### config.mk
export PLATFORM = ihp-sg13g2
export DESIGN_NAME = hazard_mem_unit_flat
export DESIGN_NICKNAME = d
export VERILOG_FILES = /design/src/rtl/hazard_mem_unit_if.sv /design/src/rtl/hazard_mem_unit.sv /design/src/flat_wrapper.sv
export SDC_FILE = /design/constraint.sdc
export NUM_CORES = 1
export LEC_CHECK = 0
export BUFFER_PORTS_ARGS = -buffer_cell sg13g2_buf_2
export CAP_MARGIN = 40
export CORE_MARGIN = 35
export CORE_UTILIZATION = 45
export CTS_CLUSTER_DIAMETER = 100
export CTS_CLUSTER_SIZE = 4
export DETAILED_ROUTE_END_ITERATION = 8
export GPL_TIMING_DRIVEN = 0
export PLACE_DENSITY = 0.74
export SLEW_MARGIN = 20
export SYNTH_ARGS = -nofsm -noshare
export SYNTH_HDL_FRONTEND = slang
export SYNTH_SLANG_ARGS = --single-unit
export TNS_END_PERCENT = 100
### constraint.sdc
create_clock -name clk -period 1.5 [get_ports clk]
set_input_delay 0.075 -clock clk [delete_from_list [all_inputs] [get_ports clk]]
set_output_delay 0.075 -clock clk [all_outputs]
set_load 0.05 [all_outputs]
### src/rtl/hazard_mem_unit_if.sv
// Bundle of datapath taps and hazard controls between the 5-stage pipeline and hazard_mem_unit.
// The counter ports exist only when HZ_PERF_CNT_EN is defined.
interface hazard_mem_unit_if #(
  parameter int REGW = 5
`ifdef HZ_PERF_CNT_EN
  , parameter int CNTW = 32
`endif
);
  logic            en;
  logic [REGW-1:0] Rs1D, Rs2D;
  logic [REGW-1:0] Rs1E, Rs2E, RdE;
  logic            ResultSrcEb0;
  logic            PCSrcE;
  logic [REGW-1:0] RdM;
  logic            RegWriteM;
  logic            MemReqM;
  logic            mem_ack;
  logic [REGW-1:0] RdW;
  logic            RegWriteW;
  logic [1:0]      ForwardAE, ForwardBE;
  logic            StallF, StallD, StallE, StallM;
  logic            FlushD, FlushE, FlushW;
  logic            MemErr;
`ifdef HZ_PERF_CNT_EN
  logic [CNTW-1:0] StallCnt, FlushCnt;
`endif

  // Datapath side: drives the taps, consumes the controls.
  modport master (
`ifdef HZ_PERF_CNT_EN
    input  StallCnt, FlushCnt,
`endif
    output en, Rs1D, Rs2D, Rs1E, Rs2E, RdE, ResultSrcEb0, PCSrcE,
           RdM, RegWriteM, MemReqM, mem_ack, RdW, RegWriteW,
    input  ForwardAE, ForwardBE, StallF, StallD, StallE, StallM,
           FlushD, FlushE, FlushW, MemErr
  );

  modport slave (
`ifdef HZ_PERF_CNT_EN
    output StallCnt, FlushCnt,
`endif
    input  en, Rs1D, Rs2D, Rs1E, Rs2E, RdE, ResultSrcEb0, PCSrcE,
           RdM, RegWriteM, MemReqM, mem_ack, RdW, RegWriteW,
    output ForwardAE, ForwardBE, StallF, StallD, StallE, StallM,
           FlushD, FlushE, FlushW, MemErr
  );
endinterface

### src/rtl/hazard_mem_unit.sv
// Hazard controller: forwarding, load-use stall, branch flush, variable-latency memory freeze
// with timeout error. Optional stall/flush performance counters under HZ_PERF_CNT_EN.
module hazard_mem_unit #(
  parameter int REGW    = 5,
  parameter int TIMEOUT = 16,
  parameter int CNTW    = 32
) (
  input logic               clk,
  input logic               rst,
  hazard_mem_unit_if.slave  hz
);

  if (TIMEOUT < 2 || TIMEOUT > 255 || CNTW < 1) begin : g_param_check
    $error("hazard_mem_unit: TIMEOUT must be 2..255 and CNTW at least 1");
  end

  localparam logic [REGW-1:0] ZERO_REG   = '0;
  localparam logic [7:0]      TIMEOUT_W  = 8'(TIMEOUT);

  typedef enum logic [1:0] {IDLE, WAIT, ERR} state_t;

  state_t     state;
  logic [7:0] wcnt;
  logic       mem_err;
  logic       lw_stall;
  logic       mem_stall;
  logic [1:0] fwd_a, fwd_b;
  logic       stall_f, stall_d, stall_e, stall_m;
  logic       flush_d, flush_e, flush_w;

  // The memory stage has priority over writeback since it holds the younger result.
  always_comb begin
    fwd_a = 2'b00;
    if (hz.RegWriteM && hz.RdM != ZERO_REG && hz.RdM == hz.Rs1E)
      fwd_a = 2'b10;
    else if (hz.RegWriteW && hz.RdW != ZERO_REG && hz.RdW == hz.Rs1E)
      fwd_a = 2'b01;

    fwd_b = 2'b00;
    if (hz.RegWriteM && hz.RdM != ZERO_REG && hz.RdM == hz.Rs2E)
      fwd_b = 2'b10;
    else if (hz.RegWriteW && hz.RdW != ZERO_REG && hz.RdW == hz.Rs2E)
      fwd_b = 2'b01;
  end

  assign lw_stall  = hz.ResultSrcEb0 && hz.RdE != ZERO_REG &&
                     (hz.RdE == hz.Rs1D || hz.RdE == hz.Rs2D);
  assign mem_stall = (hz.MemReqM && !hz.mem_ack) || (state == ERR);

  // A memory freeze holds E, so a branch resolving there must not squash anything yet.
  always_comb begin
    stall_f = 1'b0;
    stall_d = 1'b0;
    stall_e = 1'b0;
    stall_m = 1'b0;
    flush_d = 1'b0;
    flush_e = 1'b0;
    flush_w = 1'b0;
    if (mem_stall) begin
      stall_f = 1'b1;
      stall_d = 1'b1;
      stall_e = 1'b1;
      stall_m = 1'b1;
      flush_w = 1'b1;
    end else if (hz.PCSrcE) begin
      flush_d = 1'b1;
      flush_e = 1'b1;
    end else if (lw_stall) begin
      stall_f = 1'b1;
      stall_d = 1'b1;
      flush_e = 1'b1;
    end
  end

  always_ff @(posedge clk or posedge rst) begin
    if (rst) begin
      state   <= IDLE;
      wcnt    <= 8'd0;
      mem_err <= 1'b0;
    end else if (hz.en) begin
      case (state)
        IDLE: begin
          if (hz.MemReqM && !hz.mem_ack) begin
            state <= WAIT;
            wcnt  <= 8'd1;
          end
        end
        WAIT: begin
          if (hz.mem_ack || !hz.MemReqM) begin
            state <= IDLE;
            wcnt  <= 8'd0;
          end else begin
            wcnt <= wcnt + 8'd1;
            if (wcnt + 8'd1 == TIMEOUT_W) begin
              state   <= ERR;
              mem_err <= 1'b1;
            end
          end
        end
        ERR:     mem_err <= 1'b1;
        default: state   <= IDLE;
      endcase
    end
  end

  assign hz.ForwardAE = fwd_a;
  assign hz.ForwardBE = fwd_b;
  assign hz.StallF    = stall_f;
  assign hz.StallD    = stall_d;
  assign hz.StallE    = stall_e;
  assign hz.StallM    = stall_m;
  assign hz.FlushD    = flush_d;
  assign hz.FlushE    = flush_e;
  assign hz.FlushW    = flush_w;
  assign hz.MemErr    = mem_err;

`ifdef HZ_PERF_CNT_EN
  logic [CNTW-1:0] stall_cnt, flush_cnt;

  // Both counters saturate rather than wrap so a long run never reads as a short one.
  always_ff @(posedge clk or posedge rst) begin
    if (rst) begin
      stall_cnt <= '0;
      flush_cnt <= '0;
    end else if (hz.en) begin
      if ((stall_f || stall_d || stall_e || stall_m) && !(&stall_cnt))
        stall_cnt <= stall_cnt + 1'b1;
      if ((flush_d || flush_e) && !(&flush_cnt))
        flush_cnt <= flush_cnt + 1'b1;
    end
  end

  assign hz.StallCnt = stall_cnt;
  assign hz.FlushCnt = flush_cnt;
`endif

endmodule

### src/flat_wrapper.sv
// flat-port wrapper written by rule: the top's interface ports become plain ports
module hazard_mem_unit_flat 
#(
  parameter int REGW    = 5,
  parameter int TIMEOUT = 16,
  parameter int CNTW    = 32
)
  (clk, rst, hz_en, hz_Rs1D, hz_Rs2D, hz_Rs1E, hz_Rs2E, hz_RdE, hz_ResultSrcEb0, hz_PCSrcE, hz_RdM, hz_RegWriteM, hz_MemReqM, hz_mem_ack, hz_RdW, hz_RegWriteW, hz_ForwardAE, hz_ForwardBE, hz_StallF, hz_StallD, hz_StallE, hz_StallM, hz_FlushD, hz_FlushE, hz_FlushW, hz_MemErr);
  hazard_mem_unit_if #(.REGW(REGW)) hz_i ();
  input logic clk;
  input logic rst;
  input wire logic [$bits(hz_i.en)-1:0] hz_en;
  input wire logic [$bits(hz_i.Rs1D)-1:0] hz_Rs1D;
  input wire logic [$bits(hz_i.Rs2D)-1:0] hz_Rs2D;
  input wire logic [$bits(hz_i.Rs1E)-1:0] hz_Rs1E;
  input wire logic [$bits(hz_i.Rs2E)-1:0] hz_Rs2E;
  input wire logic [$bits(hz_i.RdE)-1:0] hz_RdE;
  input wire logic [$bits(hz_i.ResultSrcEb0)-1:0] hz_ResultSrcEb0;
  input wire logic [$bits(hz_i.PCSrcE)-1:0] hz_PCSrcE;
  input wire logic [$bits(hz_i.RdM)-1:0] hz_RdM;
  input wire logic [$bits(hz_i.RegWriteM)-1:0] hz_RegWriteM;
  input wire logic [$bits(hz_i.MemReqM)-1:0] hz_MemReqM;
  input wire logic [$bits(hz_i.mem_ack)-1:0] hz_mem_ack;
  input wire logic [$bits(hz_i.RdW)-1:0] hz_RdW;
  input wire logic [$bits(hz_i.RegWriteW)-1:0] hz_RegWriteW;
  output wire logic [$bits(hz_i.ForwardAE)-1:0] hz_ForwardAE;
  output wire logic [$bits(hz_i.ForwardBE)-1:0] hz_ForwardBE;
  output wire logic [$bits(hz_i.StallF)-1:0] hz_StallF;
  output wire logic [$bits(hz_i.StallD)-1:0] hz_StallD;
  output wire logic [$bits(hz_i.StallE)-1:0] hz_StallE;
  output wire logic [$bits(hz_i.StallM)-1:0] hz_StallM;
  output wire logic [$bits(hz_i.FlushD)-1:0] hz_FlushD;
  output wire logic [$bits(hz_i.FlushE)-1:0] hz_FlushE;
  output wire logic [$bits(hz_i.FlushW)-1:0] hz_FlushW;
  output wire logic [$bits(hz_i.MemErr)-1:0] hz_MemErr;
  assign hz_i.en = hz_en;
  assign hz_i.Rs1D = hz_Rs1D;
  assign hz_i.Rs2D = hz_Rs2D;
  assign hz_i.Rs1E = hz_Rs1E;
  assign hz_i.Rs2E = hz_Rs2E;
  assign hz_i.RdE = hz_RdE;
  assign hz_i.ResultSrcEb0 = hz_ResultSrcEb0;
  assign hz_i.PCSrcE = hz_PCSrcE;
  assign hz_i.RdM = hz_RdM;
  assign hz_i.RegWriteM = hz_RegWriteM;
  assign hz_i.MemReqM = hz_MemReqM;
  assign hz_i.mem_ack = hz_mem_ack;
  assign hz_i.RdW = hz_RdW;
  assign hz_i.RegWriteW = hz_RegWriteW;
  assign hz_ForwardAE = hz_i.ForwardAE;
  assign hz_ForwardBE = hz_i.ForwardBE;
  assign hz_StallF = hz_i.StallF;
  assign hz_StallD = hz_i.StallD;
  assign hz_StallE = hz_i.StallE;
  assign hz_StallM = hz_i.StallM;
  assign hz_FlushD = hz_i.FlushD;
  assign hz_FlushE = hz_i.FlushE;
  assign hz_FlushW = hz_i.FlushW;
  assign hz_MemErr = hz_i.MemErr;
  hazard_mem_unit #(.REGW(REGW), .TIMEOUT(TIMEOUT), .CNTW(CNTW)) u_core (.clk(clk), .rst(rst), .hz(hz_i));
endmodule
==> flow_metrics.tcl, run 1 <==
set metrics [dict create \
    arrival_ns 1.15 \
    ir_worst_vdd_uv 2794 \
    synth.net_count 174 \
    r2r_slack_ns 0.41 \
    initial_core_util 0.4803 \
    yosys_most_used_dff "dfrbpq_1" \
    wl_metal4_um 112 \
    antenna_cells 0 \
    max_freq_mhz 816.1 \
    timing.final.hold_violations 0 \
    drtIter0Drc 29 \
    coreArea_um2 3861 \
    critPathMaxFanout 7 \
    startpoint_type "flop" \
    grt_pass1_vias 1117 \
    die_area_um2 18010 \
    grt_first_pass_wirelength_um 7869 \
    cts_root_buffer "buf_2" \
    cp.required_ns 1.42 \
    die_w_um 134.2 \
    cap_violations 0 \
    dpl.hpwl_um 4971 \
    ys_ff_latch 11 \
    post-route-min-period_ns 1.225 \
    hp-class "in -> reg" \
    synth_area_per_cell_um2 14.26 \
    clk_latency_ns 0.16 \
    power_density_nw_per_um2 291.0 \
    wire_per_inst_um 29.00 \
    yosys_warnings 1 \
    ant_nets 0 \
    drc 0 \
    wl_metal2_um 3125 \
    fillers 216 \
    path_class "reg -> out" \
    syn-cell-area_um2 1854 \
    timing.final.crit_share 0.8169 \
    synth.distinct_cells 26 \
    setup_viol 0 \
    rsz0062_at_grt "false" \
    cts_hold_buffers 0 \
    finalSetupTns_ns 0 \
    tightest_slew_ns 0.2336 \
    clk_path_buf_depth 2 \
    cts_tree "done" \
    routabilityCongestion 0.5733 \
    cts_setup_buffers 0 \
    setup_slack_ns 0.2746 \
    io_pins 56 \
    seqCellArea_um2 538.9 \
    end_kind "primary output" \
    multi_input_area_um2 1256 \
    num-nets-final 236 \
    synth_cells 130 \
    clock-sinks 11 \
    htreeDepth 1 \
    leakagePower_nw 102.5 \
    grt_max_degree 9 \
    slew_headroom 0.9068 \
    via_per_inst 5.696 \
    cts_made_buffers 3 \
    cts_resized 0 \
    grt_usage 0.04017 \
    portBuffers 55 \
    wirelength_um 5539 \
    drive_gt1_frac 0.3298 \
    route.metal3.wl_um 2300 \
    outcome "finished, final reports clean" \
    grt_overflow 0 \
    vias 1088 \
    chipHeight_um 134.2 \
    drv_fanout 0 \
    tapCellCount 0 \
    fp-row-count 16 \
    ys_seq_area_frac 0.2906 \
    antenna_found_initial 0 \
    path_clk_slew_ns 0.06 \
    place_ws_ns 0.4365 \
    final_max_slew_viol_count 0 \
    area_growth_pct 30.63 \
    skew_ns 0.001630 \
    dr.pass1.iters 4 \
]
path summary, 6_finish.rpt:
check                                 start               end  depth (start not counted)
setup reg to reg            u_core.state[0]    u_core.wcnt[7]                          4
max in group asynchronous               rst  u_core.hz.MemErr                          3
min in group asynchronous               rst    u_core.wcnt[3]                          2
hold reg to reg            u_core.hz.MemErr  u_core.hz.MemErr                          1
setup / recovery            u_core.state[0]         hz_FlushE                          6
hold / removal                        hz_en  u_core.hz.MemErr                          2
report_power, final:
part	switching, W	internal (W)
combinational	0.0000973	0.0000836
clock	0.0000587	0.0000420
sequential	0.0000131	0.000410
total	0.000169	0.000536
kinds of logic (layout without fill, tap and decap cells):
group                  Yosys count  in the layout  share of synthesized area
AO/OA/AOI/OAI                   27             27                     0.1546
flip-flops                      11             11                     0.2906
AND/OR/NAND/NOR                 52             52                     0.2759
XOR/XNOR                        30             30                     0.2348
buffers and inverters           10             71                    0.04403
per-layer routing:
layer,track usage,vias to the layer above,share of wire
Metal5,0,-,0
Metal4,0.001508,0,0.020
Metal3,0.06278,25,0.42
Metal2,0.1006,480,0.56
Metal1,-,583,-
synthesized netlist by cell type, types with 4 or more instances:
cell	number	area, um2
nand2_1	9	65.32
dfrbpq_1	11	538.9
xor2_1	24	348.4
inv_1	5	27.22
nor3_1	5	45.36
a21o_1	11	139.7
xnor2_1	6	87.09
o21ai_1	14	127.0
nor4_1	7	76.20
nand2b_1	4	36.29
or4_1	5	72.58
nand3_1	4	36.29
critical path, stage by stage, from the launching register on:
cell and delay [ns]:
dfrbpq_1 0.26, nand2b_1 0.12, nor2b_1 0.15, inv_1 0.10, or2_1 0.12, o21ai_1 0.08
buf_2 0.16
sequential cells by signal, indices dropped and copies added (netlist names):
| signal | cells |
|---|---|
| u_core.state | 2 |
| u_core.hz.MemErr | 1 |
| u_core.wcnt | 8 |
area by class of cell:
class / instances / area share
multi-input cells: 109 / 0.5184
flip-flops and latches: 11 / 0.2225
repair buffers: 57 / 0.2120
plain buffers: 5 / 0.02247
clock buffers: 3 / 0.01124
inverters: 5 / 0.01124
clock inverters: 1 / 0.002247
per-stage QoR:
stage                     area (um2)    util  hold slack (ns)  total power, W  std cells
after floorplan                 1876       -           0.2003       0.0005274        130
after global placement          2375  0.6151           0.2792       0.0006039        185
after detailed placement        2390  0.6189           0.2835       0.0006111        187
after CTS                       2422  0.6274           0.1238       0.0007092        191
after global routing            2422  0.6274           0.1288       0.0007336        191
final                           2422  0.6274           0.1301       0.0007048        191
layout by cell type (no fill, tap or decap), types with 4 or more instances in the layout:
master	netlist	routed
nor4_1	7	5
xnor2_1	6	6
or4_1	5	5
inv_1	5	6
buf_1	3	5
nand3_1	4	4
nand2_1	9	9
a21o_1	11	11
dfrbpq_1	11	11
o21ai_1	14	14
buf_2	1	59
nand2b_1	4	4
nor3_1	5	5
xor2_1	24	24
(Power assumes the default switching activity.)
==> run 2, diff against run 1 <==
ABC_AREA = 1   (was unset)
CORE_UTILIZATION = 44   (was 45)
PLACE_DENSITY = 0.75   (was 0.74)
clock period = 1 ns   (was 1.5 ns; I/O delays follow)
==> flow_metrics.tcl, run 2 <==
set metrics [dict create \
    outcome "finished, final reports clean" \
    leakagePower_nw 99.50 \
    critPathMaxFanout 7 \
    final_common_cell "buf_2" \
    drv_fanout 0 \
    io_pins 56 \
    grt_overflow 0 \
    wl_metal4_um 36 \
    end_kind "flop" \
    top_register "u_core.wcnt" \
    route.metal3.wl_um 2837 \
    chipHeight_um 135.5 \
    max_freq_mhz 1049 \
    synth_cells 153 \
    synth.distinct_cells 21 \
    r2r_cells 7 \
    fp-row-count 16 \
    grt_first_pass_wirelength_um 7711 \
    ir_worst_vdd_uv 6122 \
    coreArea_um2 3948 \
    wl_metal2_um 2642 \
    cp.required_ns 1.06 \
    grt_usage 0.03895 \
    power_density_nw_per_um2 368.0 \
    vias 1160 \
    synth_area_per_cell_um2 12.35 \
    setup_viol 0 \
    syn-cell-area_um2 1889 \
    final_cell_mix "58 x buf_2, 21 x xnor2_1, 19 x inv_1" \
    grt_max_degree 9 \
    cts_made_buffers 3 \
    r2r-start "u_core.state[0]" \
    synth_top_area_share 0.2853 \
    path_clk_slew_ns 0.06 \
    wirelength_um 5515 \
    fillers 217 \
    tapCellCount 0 \
    initial_core_util 0.4784 \
    rsz0062_at_grt "true" \
    hold-worst-slack_ns 0.1054 \
    post-route-min-period_ns 0.9532 \
    die_w_um 135.5 \
    timing.final.hold_violations 0 \
    crit_top_cell "buf_1" \
    htreeDepth 1 \
    ys_top_cells_by_area "dfrbpq_1 29%, xnor2_1 16%, nand2_1 7.3%" \
    yosys_most_used_dff "dfrbpq_1" \
    wire_per_inst_um 24.84 \
    path_class "reg -> reg" \
    cts_root_buffer "buf_2" \
    setup_slack_ns 0.04680 \
    yosys_warnings 1 \
    skew_ns 0.002821 \
    die_area_um2 18370 \
    tightest_slew_ns 0.2164 \
    startpoint_type "flop" \
    reg2reg_to "u_core.hz.MemErr" \
    slowest_stage "dfrbpq_2" \
    synth_most_common_cell "xnor2_1" \
    drc 0 \
    synth_top_cell_by_area "dfrbpq_1" \
    timing.final.crit_share 0.9532 \
    portBuffers 55 \
    slew_headroom 0.9137 \
    synth.net_count 197 \
    ys_seq_area_frac 0.2853 \
    drtIter0Drc 37 \
    antenna_found_initial 0 \
    cap_violations 0 \
    largest_reg_flops 8 \
    clock-sinks 11 \
    slowest_delay_ns 0.22 \
    drive_gt1_frac 0.3784 \
    dr.pass1.iters 4 \
    clk_latency_ns 0.17 \
    ant_nets 0 \
    num-nets-final 267 \
    post_synth_most_frequent_cells "21 x xnor2_1, 20 x inv_1, 19 x nand2_1" \
    final_max_slew_viol_count 0 \
    dpl.hpwl_um 4769 \
    antenna_cells 0 \
    crit_chain "buf_1 -> nand2_2 -> nand2b_2 -> buf_1 -> a21oi_1 -> o21ai_1 -> nand2b_1" \
    routabilityCongestion 0.5922 \
    min_from "hz_en" \
    via_per_inst 5.225 \
    place_ws_ns 0.009516 \
    hp-class "in -> reg" \
    area_growth_pct 36.02 \
    cts_tree "done" \
    r2r_slack_ns 0.05 \
    grt_pass1_vias 1106 \
    holdPathEnd "u_core.wcnt[7]" \
    holdPathStages 3 \
    arrival_ns 1.01 \
    clk_path_buf_depth 2 \
    ys_ff_latch 11 \
]
run 2: worst max-delay path by stage:
stage,start,to,slack (ns),cells past startpoint
3_3_place_gp,u_core.wcnt[0],u_core.state[1],0.05,6
5_1_grt,u_core.state[1],u_core.hz.MemErr,-0.02,7
6_report,u_core.state[0],u_core.hz.MemErr,0.05,7
4_1_cts,u_core.wcnt[0],u_core.state[1],0.003,6
3_5_place_dp,u_core.state[1],u_core.wcnt[6],0.01,9
2_1_floorplan,u_core.state[0],hz_FlushE,-0.04,6
run 2: kinds of logic (layout without fill, tap and decap cells):
logic type | Yosys count | after routing | synth area share
xor+xnor | 30 | 30 | 0.2305
compound gates | 16 | 16 | 0.07685
buf+inv | 24 | 93 | 0.07493
simple gates | 72 | 72 | 0.3324
flops | 11 | 11 | 0.2853
run 2: area by class of cell:
class | count | area, um2 | area share
Sequential cell | 11 | 544.3 | 0.2119
Buffer | 3 | 23.59 | 0.009181
Clock buffer | 3 | 27.22 | 0.01059
Multi-Input combinational cell | 118 | 1252 | 0.4873
Clock inverter | 1 | 5.443 | 0.002119
Inverter | 21 | 123.4 | 0.04802
Timing Repair Buffer | 65 | 593.3 | 0.2309
run 2: metal layers:
layer | share of wire | up-vias | GRT usage
Metal4 | 0.0065 | 0 | 0
Metal2 | 0.48 | 516 | 0.08538
Metal1 | - | 632 | -
Metal5 | 0 | - | 0
Metal3 | 0.51 | 12 | 0.07157
run 2: stage by stage:
stage / utilization / TNS (ns) / instances / area [um2] / total power, W
after floorplan: - / -0.04455 / 153 / 1916 / 0.0007003
after global placement: 0.6117 / 0 / 208 / 2415 / 0.0007901
after detailed placement: 0.6153 / 0 / 210 / 2429 / 0.0007990
after CTS: 0.6278 / 0 / 215 / 2478 / 0.0009484
after global routing: 0.6507 / -0.03061 / 222 / 2569 / 0.0009883
final: 0.6507 / 0 / 222 / 2569 / 0.0009454
run 2: power by group:
part           switching (W)  internal (W)
clock network      0.0000896     0.0000629
logic              0.0000972      0.000103
registers         0.00000548      0.000587
run 2: timing repair:
action	4_1_cts	5_1_grt
setup buffers	1	7
resized for setup	3	11
hold buffers	0	0
endpoints found under the setup margin	6	11
pin swaps	1	3
run 2: worst max-delay path, delay by kind of cell, from the launching register on:
kind            cells  cell delay, ns
flops               1            0.22
compound gates      2            0.15
buf+inv             2            0.18
simple gates        3            0.28
==> run 3, diff against run 2 <==
--- a/config.mk
+++ b/config.mk
@@ -21,2 +21,2 @@
 export SYNTH_SLANG_ARGS = --single-unit
-export TNS_END_PERCENT = 100
+export TNS_END_PERCENT = 30
--- a/constraint.sdc
+++ b/constraint.sdc
@@ -3,2 +3,2 @@
 set_output_delay 0.05 -clock clk [all_outputs]
-set_load 0.05 [all_outputs]
+set_load 0.02 [all_outputs]
==> flow_metrics.tcl, run 3 (synthesized netlist as in run 2, its figures left out) <==
set metrics [dict create \
    fin_area_um2 2489 \
    dpl.hpwl_um 5080 \
    grt_pass1_vias 1135 \
    final_common_cell "buf_2" \
    skew_ns 0.0006689 \
    timing.final.crit_share 0.9504 \
    drv_fanout 0 \
    cp.required_ns 1.03 \
    switchingPower_w 0.0001901 \
    path_clk_slew_ns 0.06 \
    clk_path_buf_depth 2 \
    slowest_stage "dfrbpq_2" \
    grt_overflow 0 \
    slowest_delay_ns 0.22 \
    vias 1162 \
    leakagePower_nw 103.4 \
    startpoint_type "flop" \
    clock-sinks 11 \
    fp-row-count 16 \
    cts_hold_buffers 0 \
    drive_gt1_frac 0.3532 \
    cts_root_buffer "buf_2" \
    die_area_um2 18370 \
    top_register "u_core.wcnt" \
    max_freq_mhz 1052 \
    final_cell_mix "59 x buf_2, 21 x xnor2_1, 19 x inv_1" \
    ir_worst_vdd_uv 3917 \
    chipHeight_um 135.5 \
    p_int_w 0.0007524 \
    power_density_nw_per_um2 378.7 \
    tightest_slew_ns 0.2410 \
    outcome "finished, final reports clean" \
    num-nets-final 263 \
    drtIter0Drc 66 \
    post-route-min-period_ns 0.9504 \
    arrival_ns 0.98 \
    slew_headroom 0.9039 \
    antenna_found_initial 0 \
    dr.pass1.iters 4 \
    routabilityCongestion 0.5522 \
    drc 0 \
    via_per_inst 5.330 \
    critPathMaxFanout 7 \
    utilization 0.6305 \
    cts_tree "done" \
    dpl_cell_area_um2 2402 \
    tapCellCount 0 \
    combinationalPowerShare 0.209 \
    path_class "reg -> reg" \
    ant_nets 0 \
    fillers 226 \
    initial_core_util 0.4784 \
    cts_made_buffers 3 \
    timing.final.hold_violations 0 \
    htreeDepth 1 \
    coreArea_um2 3948 \
    io_pins 56 \
    hp-class "in -> reg" \
    setup_viol 0 \
    largest_reg_flops 8 \
    cap_violations 0 \
    grt_usage 0.04049 \
    wirelength_um 5666 \
    antenna_cells 0 \
    final_max_slew_viol_count 0 \
    grt_first_pass_wirelength_um 7992 \
    wire_per_inst_um 25.99 \
    clk_latency_ns 0.16 \
    multi_input_area_um2 1223 \
    portBuffers 55 \
    rsz0062_at_grt "true" \
    p_total_w 0.0009427 \
    pwr-share-clk 0.163 \
    die_w_um 135.5 \
    swShare 0.2017 \
    crit_chain "inv_1 -> nand2_2 -> nand2b_2 -> buf_1 -> a21oi_1 -> nand3_1 -> o21ai_1" \
    grt_max_degree 9 \
    end_kind "flop" \
    area_growth_pct 31.80 \
    p_seq_frac 0.628 \
    seqCellArea_um2 544.3 \
    finalSetupTns_ns 0 \
]
## run 3: worst paths after layout
| check | from | end | slack [ns] | cells past startpoint |
|---|---|---|---|---|
| min in group asynchronous | rst | u_core.wcnt[0] | 0.16 | 2 |
| worst max register to register | u_core.state[1] | u_core.wcnt[4] | 0.05 | 7 |
| worst min register to register | u_core.hz.MemErr | u_core.hz.MemErr | 0.29 | 1 |
| max in group asynchronous | rst | u_core.wcnt[4] | 0.53 | 3 |
| worst max-delay path | u_core.state[1] | u_core.wcnt[4] | 0.05 | 7 |
| worst min-delay path | hz_en | u_core.wcnt[7] | 0.1 | 3 |
## run 3: area by class of cell
class	instances	share of cell area
clock inverters	1	0.002187
repair buffers	61	0.2187
flip-flops and latches	11	0.2187
inverters	21	0.04956
plain buffers	3	0.008746
multi-input cells	118	0.4913
clock buffers	3	0.01093
## run 3: power groups by stage
stage	sequential (W)	clock [W]	combinational [W]
3_3_place_gp	0.000600	0	0.000184
4_1_cts	0.000590	0.000160	0.000196
2_1_floorplan	0.000599	0	0.0000960
3_5_place_dp	0.000600	0	0.000195
5_1_grt	0.000591	0.000179	0.000214
6_report	0.000592	0.000154	0.000197
## run 3: critical path: cells and delay by family, from the launching register on
| family | cells | cell delay, ns |
|---|---|---|
| AND/OR/NAND/NOR | 3 | 0.32 |
| buffers and inverters | 2 | 0.17 |
| AO/OA/AOI/OAI | 2 | 0.12 |
| flip-flops | 1 | 0.22 |
## run 3: layer usage
layer / part of all wire / wire length, um / GRT usage / vias to the layer above
Metal2: 0.59 / 3338 / 0.1065 / 508
Metal1: - / - / - / 627
Metal3: 0.39 / 2235 / 0.06039 / 27
Metal4: 0.016 / 92 / 0 / 0
Metal5: 0 / 0 / 0 / -
## run 3: timing repair
| item | 4_1_cts | 5_1_grt |
|---|---|---|
| pin swaps | 0 | 2 |
| hold endpoints to repair | 0 | 0 |
| endpoints found under the setup margin | 5 | 12 |
| setup buffers | 0 | 4 |
| resized for setup | 3 | 7 |
## run 3: per-stage QoR
step	worst slack [ns]	instances	hold slack [ns]
6_report	0.04961	218	0.09890
5_1_grt	-0.02286	218	0.09923
4_1_cts	0.01775	214	0.09317
3_5_place_dp	0.001921	210	0.2752
3_3_place_gp	0.06172	208	0.2673
2_1_floorplan	0.09798	153	0.1615
